==> src/rtl/peripheral_timer.sv <==
// Memory-mapped timer/systick responder on the MEM-stage data bus; drives CPU IRQ.
// Optional prescaler (PSC register + hidden PCNT) enabled by defining TIMER_PRESCALE_EN.
module peripheral_timer #(
  parameter logic [31:0] BASE_ADDR = 32'h4000_0000,
  parameter logic [31:0] TH_RST    = 32'h0000_0000
) (
  input  logic        clk,
  input  logic        reset,
  input  logic        MemRd,
  input  logic        MemWr,
  input  logic [31:0] Addr,
  input  logic [31:0] WriteData,
  output logic [31:0] ReadData,
  output logic        IRQ
);

  localparam logic [2:0] OFF_TH   = 3'd0;
  localparam logic [2:0] OFF_TL   = 3'd1;
  localparam logic [2:0] OFF_TCON = 3'd2;
  localparam logic [2:0] OFF_PSC  = 3'd3;
  localparam logic [2:0] OFF_TICK = 3'd5;

  logic [31:0] r_th;
  logic [31:0] r_tl;
  logic [31:0] r_tick;
  logic        r_en;
  logic        r_ie;
  logic        r_stat;

  logic        w_hit;
  logic [2:0]  w_off;
  logic        w_wr_th;
  logic        w_wr_tl;
  logic        w_wr_tcon;
  logic        w_step;
  logic        w_ovf;
  logic        w_unused;

  assign w_hit     = (Addr[31:5] == BASE_ADDR[31:5]);
  assign w_off     = Addr[4:2];
  assign w_unused  = &{1'b0, Addr[1:0]};
  assign w_wr_th   = MemWr && w_hit && (w_off == OFF_TH);
  assign w_wr_tl   = MemWr && w_hit && (w_off == OFF_TL);
  assign w_wr_tcon = MemWr && w_hit && (w_off == OFF_TCON);

`ifdef TIMER_PRESCALE_EN
  logic [31:0] r_psc;
  logic [31:0] r_pcnt;
  logic        w_wr_psc;
  logic        w_en_rise;

  assign w_wr_psc  = MemWr && w_hit && (w_off == OFF_PSC);
  assign w_en_rise = w_wr_tcon && WriteData[0] && !r_en;
  assign w_step    = r_en && (r_pcnt == r_psc);

  always_ff @(posedge clk or negedge reset) begin
    if (!reset) begin
      r_psc  <= '0;
      r_pcnt <= '0;
    end else begin
      if (w_wr_psc) r_psc <= WriteData;
      // A new prescale value or a fresh enable restarts the divide phase
      if (w_wr_psc || w_en_rise) r_pcnt <= '0;
      else if (r_en)             r_pcnt <= (r_pcnt == r_psc) ? 32'd0 : r_pcnt + 32'd1;
    end
  end
`else
  assign w_step = r_en;
`endif

  assign w_ovf = w_step && (r_tl == 32'hFFFF_FFFF);

  always_ff @(posedge clk or negedge reset) begin
    if (!reset) begin
      r_th   <= TH_RST;
      r_tl   <= '0;
      r_tick <= '0;
      r_en   <= 1'b0;
      r_ie   <= 1'b0;
      r_stat <= 1'b0;
    end else begin
      r_tick <= r_tick + 32'd1;
      if (w_wr_th) r_th <= WriteData;
      // Reload uses the pre-edge TH even if TH is written on the same edge
      if (w_wr_tl)     r_tl <= WriteData;
      else if (w_step) r_tl <= w_ovf ? r_th : r_tl + 32'd1;
      if (w_wr_tcon) begin
        r_en   <= WriteData[0];
        r_ie   <= WriteData[1];
        r_stat <= WriteData[2] | (w_ovf & r_ie);
      end else if (w_ovf && r_ie) begin
        r_stat <= 1'b1;
      end
    end
  end

  always_comb begin
    ReadData = '0;
    if (MemRd && w_hit) begin
      case (w_off)
        OFF_TH:   ReadData = r_th;
        OFF_TL:   ReadData = r_tl;
        OFF_TCON: ReadData = {29'd0, r_stat, r_ie, r_en};
`ifdef TIMER_PRESCALE_EN
        OFF_PSC:  ReadData = r_psc;
`endif
        OFF_TICK: ReadData = r_tick;
        default:  ReadData = '0;
      endcase
    end
  end

  assign IRQ = r_ie & r_stat;

endmodule

==> config.mk <==
export PLATFORM = asap7
export DESIGN_NAME = peripheral_timer
export DESIGN_NICKNAME = d
export VERILOG_FILES = /design/src/rtl/peripheral_timer.sv
export SDC_FILE = /design/constraint.sdc
export NUM_CORES = 1
export LEC_CHECK = 0
export BUFFER_PORTS_ARGS = -buffer_cell BUFx4_ASAP7_75t_R
export CAP_MARGIN = 10
export CORE_MARGIN = 1
export CORE_UTILIZATION = 55
export CORNER = TC
export DETAILED_ROUTE_END_ITERATION = 8
export PLACE_DENSITY = 0.77
export REMOVE_ABC_BUFFERS = 1
export SLEW_MARGIN = 30
export SYNTH_ARGS = -nofsm -noshare
export SYNTH_HDL_FRONTEND = slang
export SYNTH_SLANG_ARGS = --single-unit
==> constraint.sdc <==
# times in ps, capacitances in fF
create_clock -name clk -period 720 [get_ports clk]
set_clock_uncertainty 5 [all_clocks]
set_input_delay 72 -clock clk [delete_from_list [all_inputs] [get_ports clk]]
set_output_delay 72 -clock clk [all_outputs]
set_load 5 [all_outputs]
==> asap7_excerpts/config.mk <==
# Excerpt of asap7/config.mk
# A value set with ?= is a default, which the design's own settings replace.
export DONT_USE_CELLS          = *x1p*_ASAP7* *xp*_ASAP7*
export DONT_USE_CELLS          += SDF* ICG*
export IO_PLACER_H             ?= M4
export IO_PLACER_V             ?= M5
export PLACE_DENSITY ?= 0.60
export MIN_ROUTING_LAYER       ?= M2
export MIN_CLK_ROUTING_LAYER   ?= M4
export MAX_ROUTING_LAYER       ?= M7
==> asap7_excerpts/tech.lef <==
# Excerpt of asap7/lef/asap7_tech_1x_201209.lef
LAYER M2
  TYPE ROUTING ;
  DIRECTION HORIZONTAL ;
  WIDTH 0.018 ;
  PITCH 0.045 0.036 ;
END M2
LAYER M3
  TYPE ROUTING ;
  DIRECTION VERTICAL ;
  PITCH 0.036 ;
  WIDTH 0.018 ;
END M3
LAYER M4
  TYPE ROUTING ;
  DIRECTION HORIZONTAL ;
  PITCH 0.048 ;
  WIDTH 0.024 ;
END M4
LAYER M5
  TYPE ROUTING ;
  DIRECTION VERTICAL ;
  PITCH 0.048 ;
  WIDTH 0.024 ;
END M5
LAYER M6
  TYPE ROUTING ;
  DIRECTION HORIZONTAL ;
  PITCH 0.064 ;
  WIDTH 0.032 ;
END M6
LAYER M7
  TYPE ROUTING ;
  DIRECTION VERTICAL ;
  PITCH 0.064 ;
  WIDTH 0.032 ;
  TYPE ROUTING ;
  DIRECTION VERTICAL ;
END M7
# Excerpt of asap7/lef/asap7sc7p5t_28_R_1x_220121a.lef
SITE asap7sc7p5t
  CLASS CORE ;
  SIZE 0.054 BY 0.270 ;
END asap7sc7p5t
==> asap7_excerpts/setRC.tcl <==
# Excerpt of asap7/setRC.tcl
# kohm/um and fF/um, for estimates until the routed wires are extracted.
set_layer_rc -layer M2 -resistance 4.62311E-02 -capacitance 1.84542E-01
set_layer_rc -layer M3 -resistance 3.63251E-02 -capacitance 1.53955E-01
set_layer_rc -layer M4 -resistance 2.03083E-02 -capacitance 1.89434E-01
set_layer_rc -layer M5 -resistance 1.93005E-02 -capacitance 1.71593E-01
set_layer_rc -layer M6 -resistance 1.18619E-02 -capacitance 1.76146E-01
set_layer_rc -layer M7 -resistance 1.25311E-02 -capacitance 1.47030E-01
set_wire_rc -signal -resistance 3.23151E-02 -capacitance 1.73323E-01
set_wire_rc -clock -resistance 5.13971E-02 -capacitance 1.44549E-01
==> asap7_excerpts/cells.lib <==
/* Excerpt of the cell library that the flow read, with its values unchanged. It holds, for a
   selection of cell families, the type with the most total area after synthesis of run 1. Some
   cells of the worst setup path after synthesis of run 1 are included. Delay tables are given for
   some arcs of that path. Further tables are examples, with their first few index points only. All
   files have the units and conditions of the first. Everything else is left out. */
/* asap7/lib/NLDM/asap7sc7p5t_OA_RVT_TT_nldm_211120.lib.gz */
library (asap7sc7p5t_OA_RVT_TT_nldm_211120) {
  delay_model : table_lookup;
  capacitive_load_unit (1,ff);
  leakage_power_unit : "1pW";
  time_unit : "1ps";
  voltage_unit : "1V";
  nom_temperature : 25;
  nom_voltage : 0.7;
  operating_conditions (PVT_0P7V_25C) {
    process : 1;
    temperature : 25;
    voltage : 0.7;
  }
  lu_table_template (delay_template_7x7_x1) {
    variable_1 : input_net_transition;
    variable_2 : total_output_net_capacitance;
  }
  cell (OA211x2_ASAP7_75t_R) {
    area : 0.11664;
    pin (Y) {
      direction : output;
      function : "(A1 * B * C) + (A2 * B * C)";
      timing () {
        related_pin : "A2";
        timing_sense : positive_unate;
        timing_type : combinational;
        cell_fall (delay_template_7x7_x1) {
          index_1 ("5, 10, 20, 40, 80, 160, 320");
          index_2 ("1.44, 2.88, 5.76, 11.52, 23.04, 46.08, 92.16");
          values ( \
            "31.5578, 35.5282, 41.8861, 52.5695, 72.0952, 109.872, 184.95", \
            "32.887, 36.8456, 43.1907, 53.945, 73.4635, 111.245, 186.321", \
            "35.7935, 39.7477, 46.1009, 56.8596, 76.3913, 114.163, 189.254", \
            "42.454, 46.3592, 52.7151, 63.1819, 82.8913, 120.75, 195.743", \
            "53.2941, 57.3994, 63.9327, 74.7721, 94.315, 132.015, 206.982", \
            "68.507, 72.948, 79.8174, 90.9587, 110.754, 148.618, 223.711", \
            "90.3945, 95.163, 102.684, 114.278, 134.36, 172.45, 247.637" \
          );
        }
      }
    }
    pin (A1) {
      direction : input;
      capacitance : 0.488092;
      rise_capacitance : 0.483123;
      fall_capacitance : 0.488092;
    }
    pin (A2) {
      direction : input;
      capacitance : 0.516908;
      rise_capacitance : 0.516651;
      fall_capacitance : 0.516908;
    }
    pin (B) {
      direction : input;
      capacitance : 0.393812;
      rise_capacitance : 0.393812;
      fall_capacitance : 0.387549;
    }
    pin (C) {
      direction : input;
      capacitance : 0.404454;
      rise_capacitance : 0.404454;
      fall_capacitance : 0.395856;
    }
  }
  cell (OA21x2_ASAP7_75t_R) {
    area : 0.10206;
    leakage_power () {
      value : 177.822;
    }
    pin (Y) {
      direction : output;
      function : "(A1 * B) + (A2 * B)";
    }
    pin (A1) {
      direction : input;
      capacitance : 0.554684;
      rise_capacitance : 0.547145;
      fall_capacitance : 0.554684;
    }
    pin (A2) {
      direction : input;
      capacitance : 0.584891;
      rise_capacitance : 0.583924;
      fall_capacitance : 0.584891;
    }
    pin (B) {
      direction : input;
      capacitance : 0.572654;
      rise_capacitance : 0.572654;
      fall_capacitance : 0.565111;
    }
  }
}
/* asap7/lib/NLDM/asap7sc7p5t_SEQ_RVT_TT_nldm_220123.lib */
library (asap7sc7p5t_SEQ_RVT_TT_nldm_220123) {
  lu_table_template (delay_template_7x7) {
    variable_1 : input_net_transition;
    variable_2 : total_output_net_capacitance;
  }
  power_lut_template (passive_power_template_7x1) {
    variable_1 : input_transition_time;
  }
  cell (DFFASRHQNx1_ASAP7_75t_R) {
    area : 0.37908;
    leakage_power () {
      value : 288.555;
    }
    pin (QN) {
      direction : output;
      function : "IQN";
      timing () {
        related_pin : "CLK";
        timing_sense : non_unate;
        timing_type : rising_edge;
        cell_fall (delay_template_7x7) {
          index_1 ("5, 10, 20, 40, 80, 160, 320");
          index_2 ("0.72, 1.44, 2.88, 5.76, 11.52, 23.04, 46.08");
          values ( \
            "52.3163, 58.133, 67.2161, 80.6453, 102.26, 141.037, 216.121", \
            "54.0278, 59.8579, 68.9454, 82.3745, 103.994, 142.767, 217.848", \
            "57.3852, 63.2169, 72.3062, 85.7377, 107.359, 146.133, 221.215", \
            "63.0432, 68.8819, 77.9739, 91.4094, 113.046, 151.79, 226.828", \
            "71.2421, 77.1001, 86.1947, 99.6339, 121.274, 160.028, 235.072", \
            "82.509, 88.3227, 97.4044, 110.844, 132.466, 171.227, 246.26", \
            "97.6352, 103.419, 112.47, 125.896, 147.549, 186.348, 261.403" \
          );
        }
      }
    }
    pin (CLK) {
      direction : input;
      capacitance : 0.462899;
      rise_capacitance : 0.462899;
      fall_capacitance : 0.461096;
      internal_power () {
        when : "(!D * !RESETN * !SETN * !QN)";
        rise_power (passive_power_template_7x1) {
          index_1 ("5, 10");
          values ( \
            "0.267014, 0.264108" \
          );
        }
      }
    }
    pin (D) {
      direction : input;
      capacitance : 0.561679;
      rise_capacitance : 0.561679;
      fall_capacitance : 0.558755;
    }
    pin (RESETN) {
      direction : input;
      capacitance : 0.73979;
      rise_capacitance : 0.73979;
      fall_capacitance : 0.737324;
    }
    pin (SETN) {
      direction : input;
      capacitance : 1.07945;
      rise_capacitance : 1.07724;
      fall_capacitance : 1.07945;
    }
    ff (IQN,IQNN) {
      clear : "!SETN";
      clocked_on : "CLK";
      next_state : "!D";
      preset : "!RESETN";
    }
  }
}
/* asap7/lib/NLDM/asap7sc7p5t_SIMPLE_RVT_TT_nldm_211120.lib.gz */
library (asap7sc7p5t_SIMPLE_RVT_TT_nldm_211120) {
  lu_table_template (delay_template_7x7_x1) {
    variable_1 : input_net_transition;
    variable_2 : total_output_net_capacitance;
  }
  cell (NAND2x1_ASAP7_75t_R) {
    area : 0.08748;
    leakage_power () {
      value : 91.2355;
    }
    pin (Y) {
      direction : output;
      function : "(!A) + (!B)";
    }
    pin (A) {
      direction : input;
      capacitance : 0.990183;
      rise_capacitance : 0.990183;
      fall_capacitance : 0.953971;
    }
    pin (B) {
      direction : input;
      capacitance : 0.990331;
      rise_capacitance : 0.988843;
      fall_capacitance : 0.990331;
    }
  }
  cell (OR3x1_ASAP7_75t_R) {
    area : 0.08748;
    leakage_power () {
      value : 98.7865;
    }
    pin (Y) {
      direction : output;
      function : "(A) + (B) + (C)";
      timing () {
        related_pin : "A";
        timing_sense : positive_unate;
        timing_type : combinational;
        cell_fall (delay_template_7x7_x1) {
          index_1 ("5, 10, 20, 40, 80, 160, 320");
          index_2 ("0.72, 1.44, 2.88, 5.76, 11.52, 23.04, 46.08");
          values ( \
            "25.7458, 29.3404, 35.2803, 45.5561, 64.7056, 102.143, 176.808", \
            "26.7856, 30.3813, 36.3023, 46.604, 65.7187, 103.179, 177.828", \
            "29.6559, 33.2429, 39.1567, 49.4658, 68.614, 106.062, 180.722", \
            "35.1281, 38.7962, 44.7739, 55.0552, 74.2353, 111.694, 186.353", \
            "43.2963, 47.0516, 53.1983, 63.8639, 83.2008, 120.714, 195.362", \
            "55.0486, 59.0514, 65.3853, 75.8466, 95.5756, 133.269, 208.129", \
            "72.1277, 76.5694, 83.3569, 94.335, 113.851, 151.605, 226.904" \
          );
        }
      }
    }
    pin (A) {
      direction : input;
      capacitance : 0.591509;
      rise_capacitance : 0.591509;
      fall_capacitance : 0.589412;
    }
    pin (B) {
      direction : input;
      capacitance : 0.553062;
      rise_capacitance : 0.541743;
      fall_capacitance : 0.553062;
    }
    pin (C) {
      direction : input;
      capacitance : 0.553348;
      rise_capacitance : 0.540973;
      fall_capacitance : 0.553348;
    }
  }
}
# Cells and area after synthesis of run 1, for the excerpt's cell types
# synth_cell_usage
lib_cell	count	total_area_um2
DFFASRHQNx1	99	37.529
OA21x2	83	8.471
NAND2x1	76	6.648
OA211x2	46	5.365
OR3x1	44	3.849
other types (27)	354	33.607
all cells	702	95.470

# Cell delays on the worst setup path before layout of run 1
# Ideal clock, no wire load.
# synth_launch
path_type	flip-flop to flip-flop
launch_clock_arrival_ps	0.0
# synth_arcs
lib_cell	pins	edges	in_slew_ps	load_cap_fF	arc_delay_ps
DFFASRHQNx1	CLK->QN	rise->fall	0.0	4.34	72.3
OR4x1	D->Y	fall->fall	47.4	4.20	59.7
OR4x1	C->Y	fall->fall	37.5	3.67	56.1
OR3x1	A->Y	fall->fall	34.0	1.20	35.9
BUFx6f	A->Y	fall->fall	15.8	6.64	22.6
OR3x1	A->Y	fall->fall	12.3	1.72	32.2
BUFx6f	A->Y	fall->fall	18.6	7.12	23.9
OA211x2	A2->Y	fall->fall	12.9	0.98	32.5
OAI22x1	B1->Y	fall->rise	14.0	0.56	13.9
# synth_path_end
t_arrival_ps	349.0
required_time_ps	686.9
path_slack_ps	337.9

==> out/metrics.yaml, run 1 <==
outcome:
  status: "finished clean"
clock_network:
  cts_tree: "done"
  clock_sinks: 99
  numCtsBuffers: 9
  clk_latency_ps: 68
  max-clock-path-buffers: 2
  h-tree-depth: 3
  cts_setup_buffers: 0
  path_clk_slew_ps: 30
  cts_root_buffer: "BUFx4_ASAP7_75t_R"
global_routing:
  grt_pass1_wl_mm: 3.57
  first_global_vias: 6889
  globalRoute.totalOverflow: 0
  grtUsageTotal: 0.123
  pin_count_of_the_biggest_net_entering_global_routing: 68
sta:
  tightestPinTransition_ps: 202
  setup_violations_final: 0
  min_period_ps: 506
  rsz0062_at_grt: "no"
  final_min_period_over_clock_period: 0.702
  timing.final.max_slew_violations: 0
  max_freq_ghz: 1.98
  max-slew-margin-rel: 0.369
  final.setup.tns_ps: 0
  finalHoldViolations: 0
layout:
  register_area_um2: 37.5
  fill_cells: 932
  postLayoutCoreUtil: 0.662
  fin_nets: 943
  number_of_diodes_added_for_antenna_fixing: 0
  layout-area-overhead-vs-synth_pct: 17.9
  multi_input_area_um2: 51.7
  layout-drive-gt1-share: 0.372
synthesis:
  synth-main-ff-cell: "DFFASRHQNx1_ASAP7_75t_R"
  yosysSeqAreaShare: 0.393
  yosys_warnings: 1
  post-synth-top-area-cell: "DFFASRHQNx1_ASAP7_75t_R"
  synth_top_area_share: 0.393
  yosys-top-cells-count: "DFFASRHQNx1_ASAP7_75t_R (99), OA21x2_ASAP7_75t_R (83), NAND2x1_ASAP7_75t_R (76)"
  post_synth_num_cell_types: 32
  avgSynthCellArea_um2: 0.136
  post_synth_main_area_contributors: "DFFASRHQNx1_ASAP7_75t_R (39%), OA21x2_ASAP7_75t_R (8.9%), NAND2x1_ASAP7_75t_R (7.0%)"
  yosys.cell_count.top_type: "DFFASRHQNx1_ASAP7_75t_R"
  async_reset_ff_frac: 1.00
  synth_seq_cells: 99
  synth_cells: 702
  syn_area_um2: 95.5
critical_path:
  rrSetupSlack_ps: 229
  path_class: "input pin to output port"
  r2r_end: "r_tl[14]"
  type_of_element_capturing_the_critical_path: "output port"
  setup.worst_path.start_class: "input pin"
  timing.critical_path.required_ps: 643
  worst-r2r-cell-count: 6
  cp.arrival_ps: 429
  r2r_start: "r_tl[0]"
  timing.critical_path.fanout_max: 67
  worstSetupStartpoint: "Addr[4]"
floorplan:
  floorplan.rows: 48
  die_w_um: 15.2
  placeableCoreArea_um2: 170
  die_height_um: 15.2
  dieArea_um2: 230
  floorplan.initialDensity: 0.561
  boundaryPins: 101
detailed_routing:
  detailroute.via_count: 7597
  ant_nets: 0
  route.final.wire_length_mm: 2.29
  detail_route.first_pass.iterations: 4
  drc: 0
  vias_per_cell: 7.78
  drt_first_iter_violations: 249
  routedWlPerCell_um: 2.34
pwr:
  cellPowerDensity_nw_per_um2: 2120
  power.static_leakage_nw: 100
  vdd_drop_max_uv: 774
place:
  finalWeightedCongestion: 0.584
  dp.final_hpwl_mm: 1.63
  place.port_buffers: 98
hold_path:
  min_path_type: "input pin to asynchronous set/reset pin"
job:
  max-cap-violations: 0
## per-layer routing
layer / share of wire / up-vias / routed length (µm) / GRT usage
M7: 0 / - / 0 / 0
M6: 0 / 0 / 0 / 0
M5: 0.027 / 0 / 61 / 0.0298
M4: 0.12 / 77 / 279 / 0.0350
M3: 0.50 / 647 / 1140 / 0.248
M2: 0.35 / 4144 / 807 / 0.288
M1: - / 2729 / - / -
## how the worst max path moves through the flow
stage | to | slack [ps] | cells after the start
finish | ReadData[0] | 214 | 5
global route | ReadData[0] | 221 | 5
CTS | r_tl[14] | 237 | 6
detailed placement | r_tl[19] | 239 | 6
global placement | r_tl[19] | 241 | 6
floorplan | r_th[0] | 206 | 6
## placed cells by master (no fill, tap or decap), types with 4 or more instances in the layout
master,n
OA211x2_ASAP7_75t_R,46
XNOR2x2_ASAP7_75t_R,9
OR5x1_ASAP7_75t_R,9
OA21x2_ASAP7_75t_R,83
TIEHIx1_ASAP7_75t_R,99
AND2x2_ASAP7_75t_R,30
NOR2x1_ASAP7_75t_R,26
BUFx4_ASAP7_75t_R,107
OR4x1_ASAP7_75t_R,28
NAND2x1_ASAP7_75t_R,76
OAI21x1_ASAP7_75t_R,29
AO22x1_ASAP7_75t_R,9
XOR2x2_ASAP7_75t_R,18
AO221x1_ASAP7_75t_R,10
OR2x2_ASAP7_75t_R,14
DFFASRHQNx1_ASAP7_75t_R,99
AND3x1_ASAP7_75t_R,12
OR3x1_ASAP7_75t_R,44
AO21x1_ASAP7_75t_R,18
AND4x1_ASAP7_75t_R,11
INVx1_ASAP7_75t_R,65
BUFx3_ASAP7_75t_R,4
## critical path: stages
cell and delay, ps:
BUFx4_ASAP7_75t_R 62, NOR2x1_ASAP7_75t_R 115, OA211x2_ASAP7_75t_R 78, OA21x2_ASAP7_75t_R 25, BUFx4_ASAP7_75t_R 30
## power by group
group	internal (W)	switching (W)
combinational	0.0000157	0.0000180
sequential	0.000112	0.00000000350
clock	0.0000377	0.0000559
## cell families after synthesis
family / share of synthesized area
AO/OA/AOI/OAI: 0.250
buffers and inverters: 0.0644
flip-flops: 0.393
other: 0.000458
XOR/XNOR: 0.0454
AND/OR/NAND/NOR: 0.246
## cell type report
| class | count | area share |
|---|---|---|
| multi-input combinational | 494 | 0.460 |
| tie | 99 | 0.0385 |
| clock buffer | 13 | 0.0128 |
| clock inverter | 3 | 0.00220 |
| tap | 96 | 0.0249 |
| sequential | 99 | 0.334 |
| inverter | 65 | 0.0253 |
| timing repair buffer | 107 | 0.103 |
## per-stage QoR
| step | power (W) | area, µm² | hold WS (ps) | std cells | setup slack (ps) |
|---|---|---|---|---|---|
| 6_report | 0.000239 | 113 | 16.5 | 976 | 214 |
| 5_1_grt | 0.000245 | 113 | 14.2 | 976 | 221 |
| 4_1_cts | 0.000239 | 113 | 14.9 | 976 | 237 |
| 3_5_place_dp | 0.000149 | 111 | 60.8 | 959 | 239 |
| 3_3_place_gp | 0.000147 | 110 | 58.7 | 955 | 241 |
| 2_1_floorplan | 0.000129 | 96.4 | 45.8 | 757 | 206 |
## flip-flops by register name (all words and copies together), names as in the netlist
name,count
r_th,32
r_tick,32
r_ie,1
r_en,1
r_stat,1
r_tl,32
## what timing repair did
action / in CTS / in global routing
endpoints found under the hold margin: 2 / 0
resized for setup: 0 / 0
hold buffers: 1 / 0
Power figures use the tool's default switching activity.
==> inputs of run 2 (changes only) <==
--- a/config.mk
+++ b/config.mk
@@ -5,13 +5,14 @@
 export SDC_FILE = /design/constraint.sdc
 export NUM_CORES = 1
 export LEC_CHECK = 0
+export ABC_AREA = 1
 export BUFFER_PORTS_ARGS = -buffer_cell BUFx4_ASAP7_75t_R
 export CAP_MARGIN = 10
 export CORE_MARGIN = 1
 export CORE_UTILIZATION = 55
 export CORNER = TC
 export DETAILED_ROUTE_END_ITERATION = 8
-export PLACE_DENSITY = 0.77
+export PLACE_DENSITY = 0.76
 export REMOVE_ABC_BUFFERS = 1
 export SLEW_MARGIN = 30
 export SYNTH_ARGS = -nofsm -noshare
==> constraint.sdc (replaced) <==
# times in ps, capacitances in fF
create_clock -name clk -period 485 [get_ports clk]
set_clock_uncertainty 5 [all_clocks]
set_input_delay 48.5 -clock clk [delete_from_list [all_inputs] [get_ports clk]]
set_output_delay 48.5 -clock clk [all_outputs]
set_load 5 [all_outputs]
==> out/metrics.yaml, run 2 <==
outcome:
  status: "finished clean"  # unchanged
hold_path:
  min_path_type: "input pin to register"  # was input pin to asynchronous set/reset pin
  hold_path_depth: 3
  min_from: "WriteData[9]"
  timing.hold.worst_endpoint: "r_tl[9]"
critical_path:
  timing.critical_path.required_ps: 432  # was 643 ps
  worst-r2r-cell-count: 9  # was 6
  crit_path_top_delay_cell: "BUFx3_ASAP7_75t_R"  # was NOR2x1_ASAP7_75t_R
  cp.arrival_ps: 362  # was 429 ps
  critical_path.max_stage_delay_ps: 40  # was 115 ps
  r2r_end: "r_tl[17]"  # was r_tl[14]
  timing.critical_path.fanout_max: 15  # was 67
  worst_path_dominant_cell_family: "simple AND/OR/NAND/NOR gates"  # unchanged
  rrSetupSlack_ps: 112  # was 229 ps
  timing.critical_path.cells: "BUFx4 -> INVx1 -> NOR2x1 -> NAND2x1 -> NOR2x1 -> NAND2x1 -> NOR2x1 -> NAND2x1 -> BUFx3 -> AOI21x1 -> AND2x2 -> BUFx4"  # was BUFx4 -> NOR2x1 -> OA211x2 -> OA21x2 -> BUFx4
  critical_path_buf_inv_count: 4  # was 2
  r2r_start: "r_tl[0]"  # unchanged
  setup.worst_path.start_class: "input pin"  # unchanged
  path_class: "input pin to output port"  # unchanged
  type_of_element_capturing_the_critical_path: "output port"  # unchanged
pwr:
  share_comb_of_total_power: 0.166  # was 0.141
  post-layout-total-power_w: 0.000323  # was 0.000239 W
  switchingPower_w: 0.000115  # was 0.0000739 W
  switching_share_of_total_power: 0.355  # was 0.309
  proportion_of_power_drawn_by_flip_flops_and_latches: 0.437  # was 0.467
  pwr-share-clk: 0.397  # was 0.391
  cellPowerDensity_nw_per_um2: 2330  # was 2120 nW/µm²
  vdd_drop_max_uv: 1610  # was 774 µV
  power.static_leakage_nw: 117  # was 100 nW
  intPower_w: 0.000209  # was 0.000165 W
synthesis:
  synthSimpleGateAreaFrac: 0.369  # was 0.246
  post_synth_num_cell_types: 32  # unchanged
  yosysSeqAreaShare: 0.313  # was 0.393
  post_synth_main_area_contributors: "DFFASRHQNx1_ASAP7_75t_R (31%), NOR2x1_ASAP7_75t_R (13%), NAND2x1_ASAP7_75t_R (11%)"  # was DFFASRHQNx1_ASAP7_75t_R (39%), OA21x2_ASAP7_75t_R (8.9%), NAND2x1_ASAP7_75t_R (7.0%)
  area_share_of_xor_xnor_cells_in_the_synthesized_design: 0.0563  # was 0.0454
  syn_area_um2: 120  # was 95.5 µm²
  synth_compound_area_frac: 0.185  # was 0.250
  synth_seq_cells: 99  # unchanged
  post-synth-top-area-cell: "DFFASRHQNx1_ASAP7_75t_R"  # unchanged
  yosys-top-cells-count: "NOR2x1_ASAP7_75t_R (174), NAND2x1_ASAP7_75t_R (152), INVx1_ASAP7_75t_R (135)"  # was DFFASRHQNx1_ASAP7_75t_R (99), OA21x2_ASAP7_75t_R (83), NAND2x1_ASAP7_75t_R (76)
  synth_cells: 962  # was 702
  dominant_combinational_cell_family_by_area_after_synthesis: "simple AND/OR/NAND/NOR gates"  # was compound AO/OA/AOI/OAI gates
  synth_top_area_share: 0.313  # was 0.393
  synth-main-ff-cell: "DFFASRHQNx1_ASAP7_75t_R"  # unchanged
  avgSynthCellArea_um2: 0.124  # was 0.136 µm²
  synth_adder_area_share: 0  # unchanged
  async_reset_ff_frac: 1.00  # unchanged
  yosys_warnings: 1  # unchanged
  yosys.cell_count.top_type: "NOR2x1_ASAP7_75t_R"  # was DFFASRHQNx1_ASAP7_75t_R
clock_network:
  cts_hold_buf: 1  # unchanged
  quantity_of_gates_resized_following_cts: 0  # unchanged
  cts_setup_buffers: 0  # unchanged
  h-tree-depth: 3  # unchanged
  cts_root_buffer: "BUFx4_ASAP7_75t_R"  # unchanged
  numCtsBuffers: 9  # unchanged
  path_clk_slew_ps: 29  # was 30 ps
  clock_sinks: 99  # unchanged
  clk_latency_ps: 68  # about the same
  max-clock-path-buffers: 2  # unchanged
  cts_tree: "done"  # unchanged
layout:
  layout-area-overhead-vs-synth_pct: 16.0  # was 17.9%
  largestRegisters: "r_th x32, r_tick x32, r_tl x32"  # unchanged
  layout.cells.most_common: "NOR2x1_ASAP7_75t_R"  # was BUFx4_ASAP7_75t_R
  layout-drive-gt1-share: 0.243  # was 0.372
  postLayoutCoreUtil: 0.649  # was 0.662
  fin_nets: 1230  # was 943
  fill_cells: 1203  # was 932
  number_of_diodes_added_for_antenna_fixing: 0  # unchanged
  commonest_non_fill_non_tap_cells_in_the_layout: "NOR2x1_ASAP7_75t_R (174), NAND2x1_ASAP7_75t_R (152), INVx1_ASAP7_75t_R (135)"  # was BUFx4_ASAP7_75t_R (107), DFFASRHQNx1_ASAP7_75t_R (99), TIEHIx1_ASAP7_75t_R (99)
detailed_routing:
  detail_route.first_pass.iterations: 3  # was 4
  wl_m4_um: 269  # was 279 µm
  routedWlPerCell_um: 2.09  # was 2.34 µm
  route.final.wire_length_mm: 2.66  # was 2.29 mm
  wl_m2_um: 992  # was 807 µm
  drc: 0  # unchanged
  routed-wl-m3_mm: 1.33  # was 1.14 mm
  detailroute.via_count: 8809  # was 7597
  highest_layer: "M5"  # unchanged
  drt_first_iter_violations: 146  # was 249
  vias_per_cell: 6.91  # was 7.78
  ant_nets: 0  # unchanged
sta:
  max_freq_ghz: 2.41
  final_min_period_over_clock_period: 0.856
  min_period_ps: 415
  finalHoldViolations: 0  # unchanged
  max-slew-margin-rel: 0.620  # was 0.369
  tightestPinTransition_ps: 122  # was 202 ps
  timing.final.max_slew_violations: 0  # unchanged
  rsz0062_at_grt: "no"  # unchanged
  setup_violations_final: 0  # unchanged
floorplan:
  die_w_um: 16.8  # was 15.2 µm
  boundaryPins: 101  # unchanged
  dieArea_um2: 281  # was 230 µm²
  die_height_um: 16.8  # was 15.2 µm
  floorplan.rows: 54  # was 48
  placeableCoreArea_um2: 214  # was 170 µm²
  floorplan.initialDensity: 0.559  # was 0.561
global_routing:
  grtUsageTotal: 0.116  # was 0.123
  globalRoute.totalOverflow: 0  # unchanged
  first_global_vias: 8203  # was 6889
  pin_count_of_the_biggest_net_entering_global_routing: 84  # was 68
  grt_pass1_wl_mm: 4.17  # was 3.57 mm
place:
  dp.final_hpwl_mm: 2.04  # was 1.63 mm
  place.port_buffers: 98  # unchanged
  finalWeightedCongestion: 0.584  # about the same
job:
  max-cap-violations: 0  # unchanged
==> run 2: cell count changes after synthesis, moves of 26 or more <==
cell and delta:
NOR2x1_ASAP7_75t_R +148, NAND2x1_ASAP7_75t_R +76, INVx1_ASAP7_75t_R +70, OA211x2_ASAP7_75t_R -45, AOI21x1_ASAP7_75t_R +36, OR3x1_ASAP7_75t_R -28, NOR3x1_ASAP7_75t_R +27, OA21x2_ASAP7_75t_R -26
==> run 2: logic make-up after synthesis <==
kind of cell    Yosys count
simple gates            456
compound gates          190
buf+inv                 174
flops                    99
xor+xnor                 42
other cells               1
==> run 2: worst reg2reg max path: cells and delay by family (launching register included) <==
kind / cells / stage delay, ps
compound gates: 2 / 30
flops: 1 / 76
simple gates: 7 / 257
==> run 2: area by class of cell <==
| type | count | area (µm²) | area share |
|---|---|---|---|
| tie cells | 99 | 4.33 | 0.0312 |
| clock inverters | 4 | 0.321 | 0.00231 |
| inverters | 140 | 6.21 | 0.0447 |
| clock buffers | 11 | 1.17 | 0.00840 |
| flip-flops and latches | 99 | 37.5 | 0.270 |
| multi-input cells | 688 | 73.0 | 0.525 |
| well taps | 108 | 3.15 | 0.0227 |
| repair buffers | 125 | 13.2 | 0.0952 |
==> run 2: per-stage QoR <==
stage / instance area [µm²] / worst slack [ps] / cells / setup TNS [ps] / hold slack, ps
final: 139 / 69.7 / 1274 / 0 / 4.03
after global routing: 139 / 58.8 / 1274 / 0 / 0.779
after CTS: 138 / 72.0 / 1267 / 0 / 0.594
after detailed placement: 136 / 73.4 / 1251 / 0 / 51.7
after global placement: 136 / 75.7 / 1251 / 0 / 51.5
after floorplan: 121 / -74.0 / 1026 / -1962 / 22.3
==> run 2: worst max-delay path by stage <==
stage,slack (ps),cells after the start,from,end
3_5_place_dp,73,12,Addr[30],ReadData[31]
5_1_grt,59,12,Addr[30],ReadData[31]
4_1_cts,72,12,Addr[30],ReadData[31]
3_3_place_gp,76,12,Addr[30],ReadData[31]
2_1_floorplan,-74,7,Addr[3],r_tl[17]
6_report,70,12,Addr[30],ReadData[31]
==> run 2: per-layer routing <==
metal | GRT usage | up-vias
M1 | - | 3352
M2 | 0.275 | 4863
M3 | 0.244 | 522
M4 | 0.0264 | 72
M5 | 0.0212 | 0
M6 | 0 | 0
M7 | 0 | -
==> run 2: power groups by stage <==
| stage | Clock [W] | Sequential, W | Combinational [W] |
|---|---|---|---|
| after floorplan | 0 | 0.000146 | 0.0000224 |
| after global placement | 0 | 0.000146 | 0.0000497 |
| after detailed placement | 0 | 0.000146 | 0.0000497 |
| final | 0.000128 | 0.000141 | 0.0000537 |
| after global routing | 0.000136 | 0.000141 | 0.0000562 |
| after CTS | 0.000129 | 0.000141 | 0.0000500 |
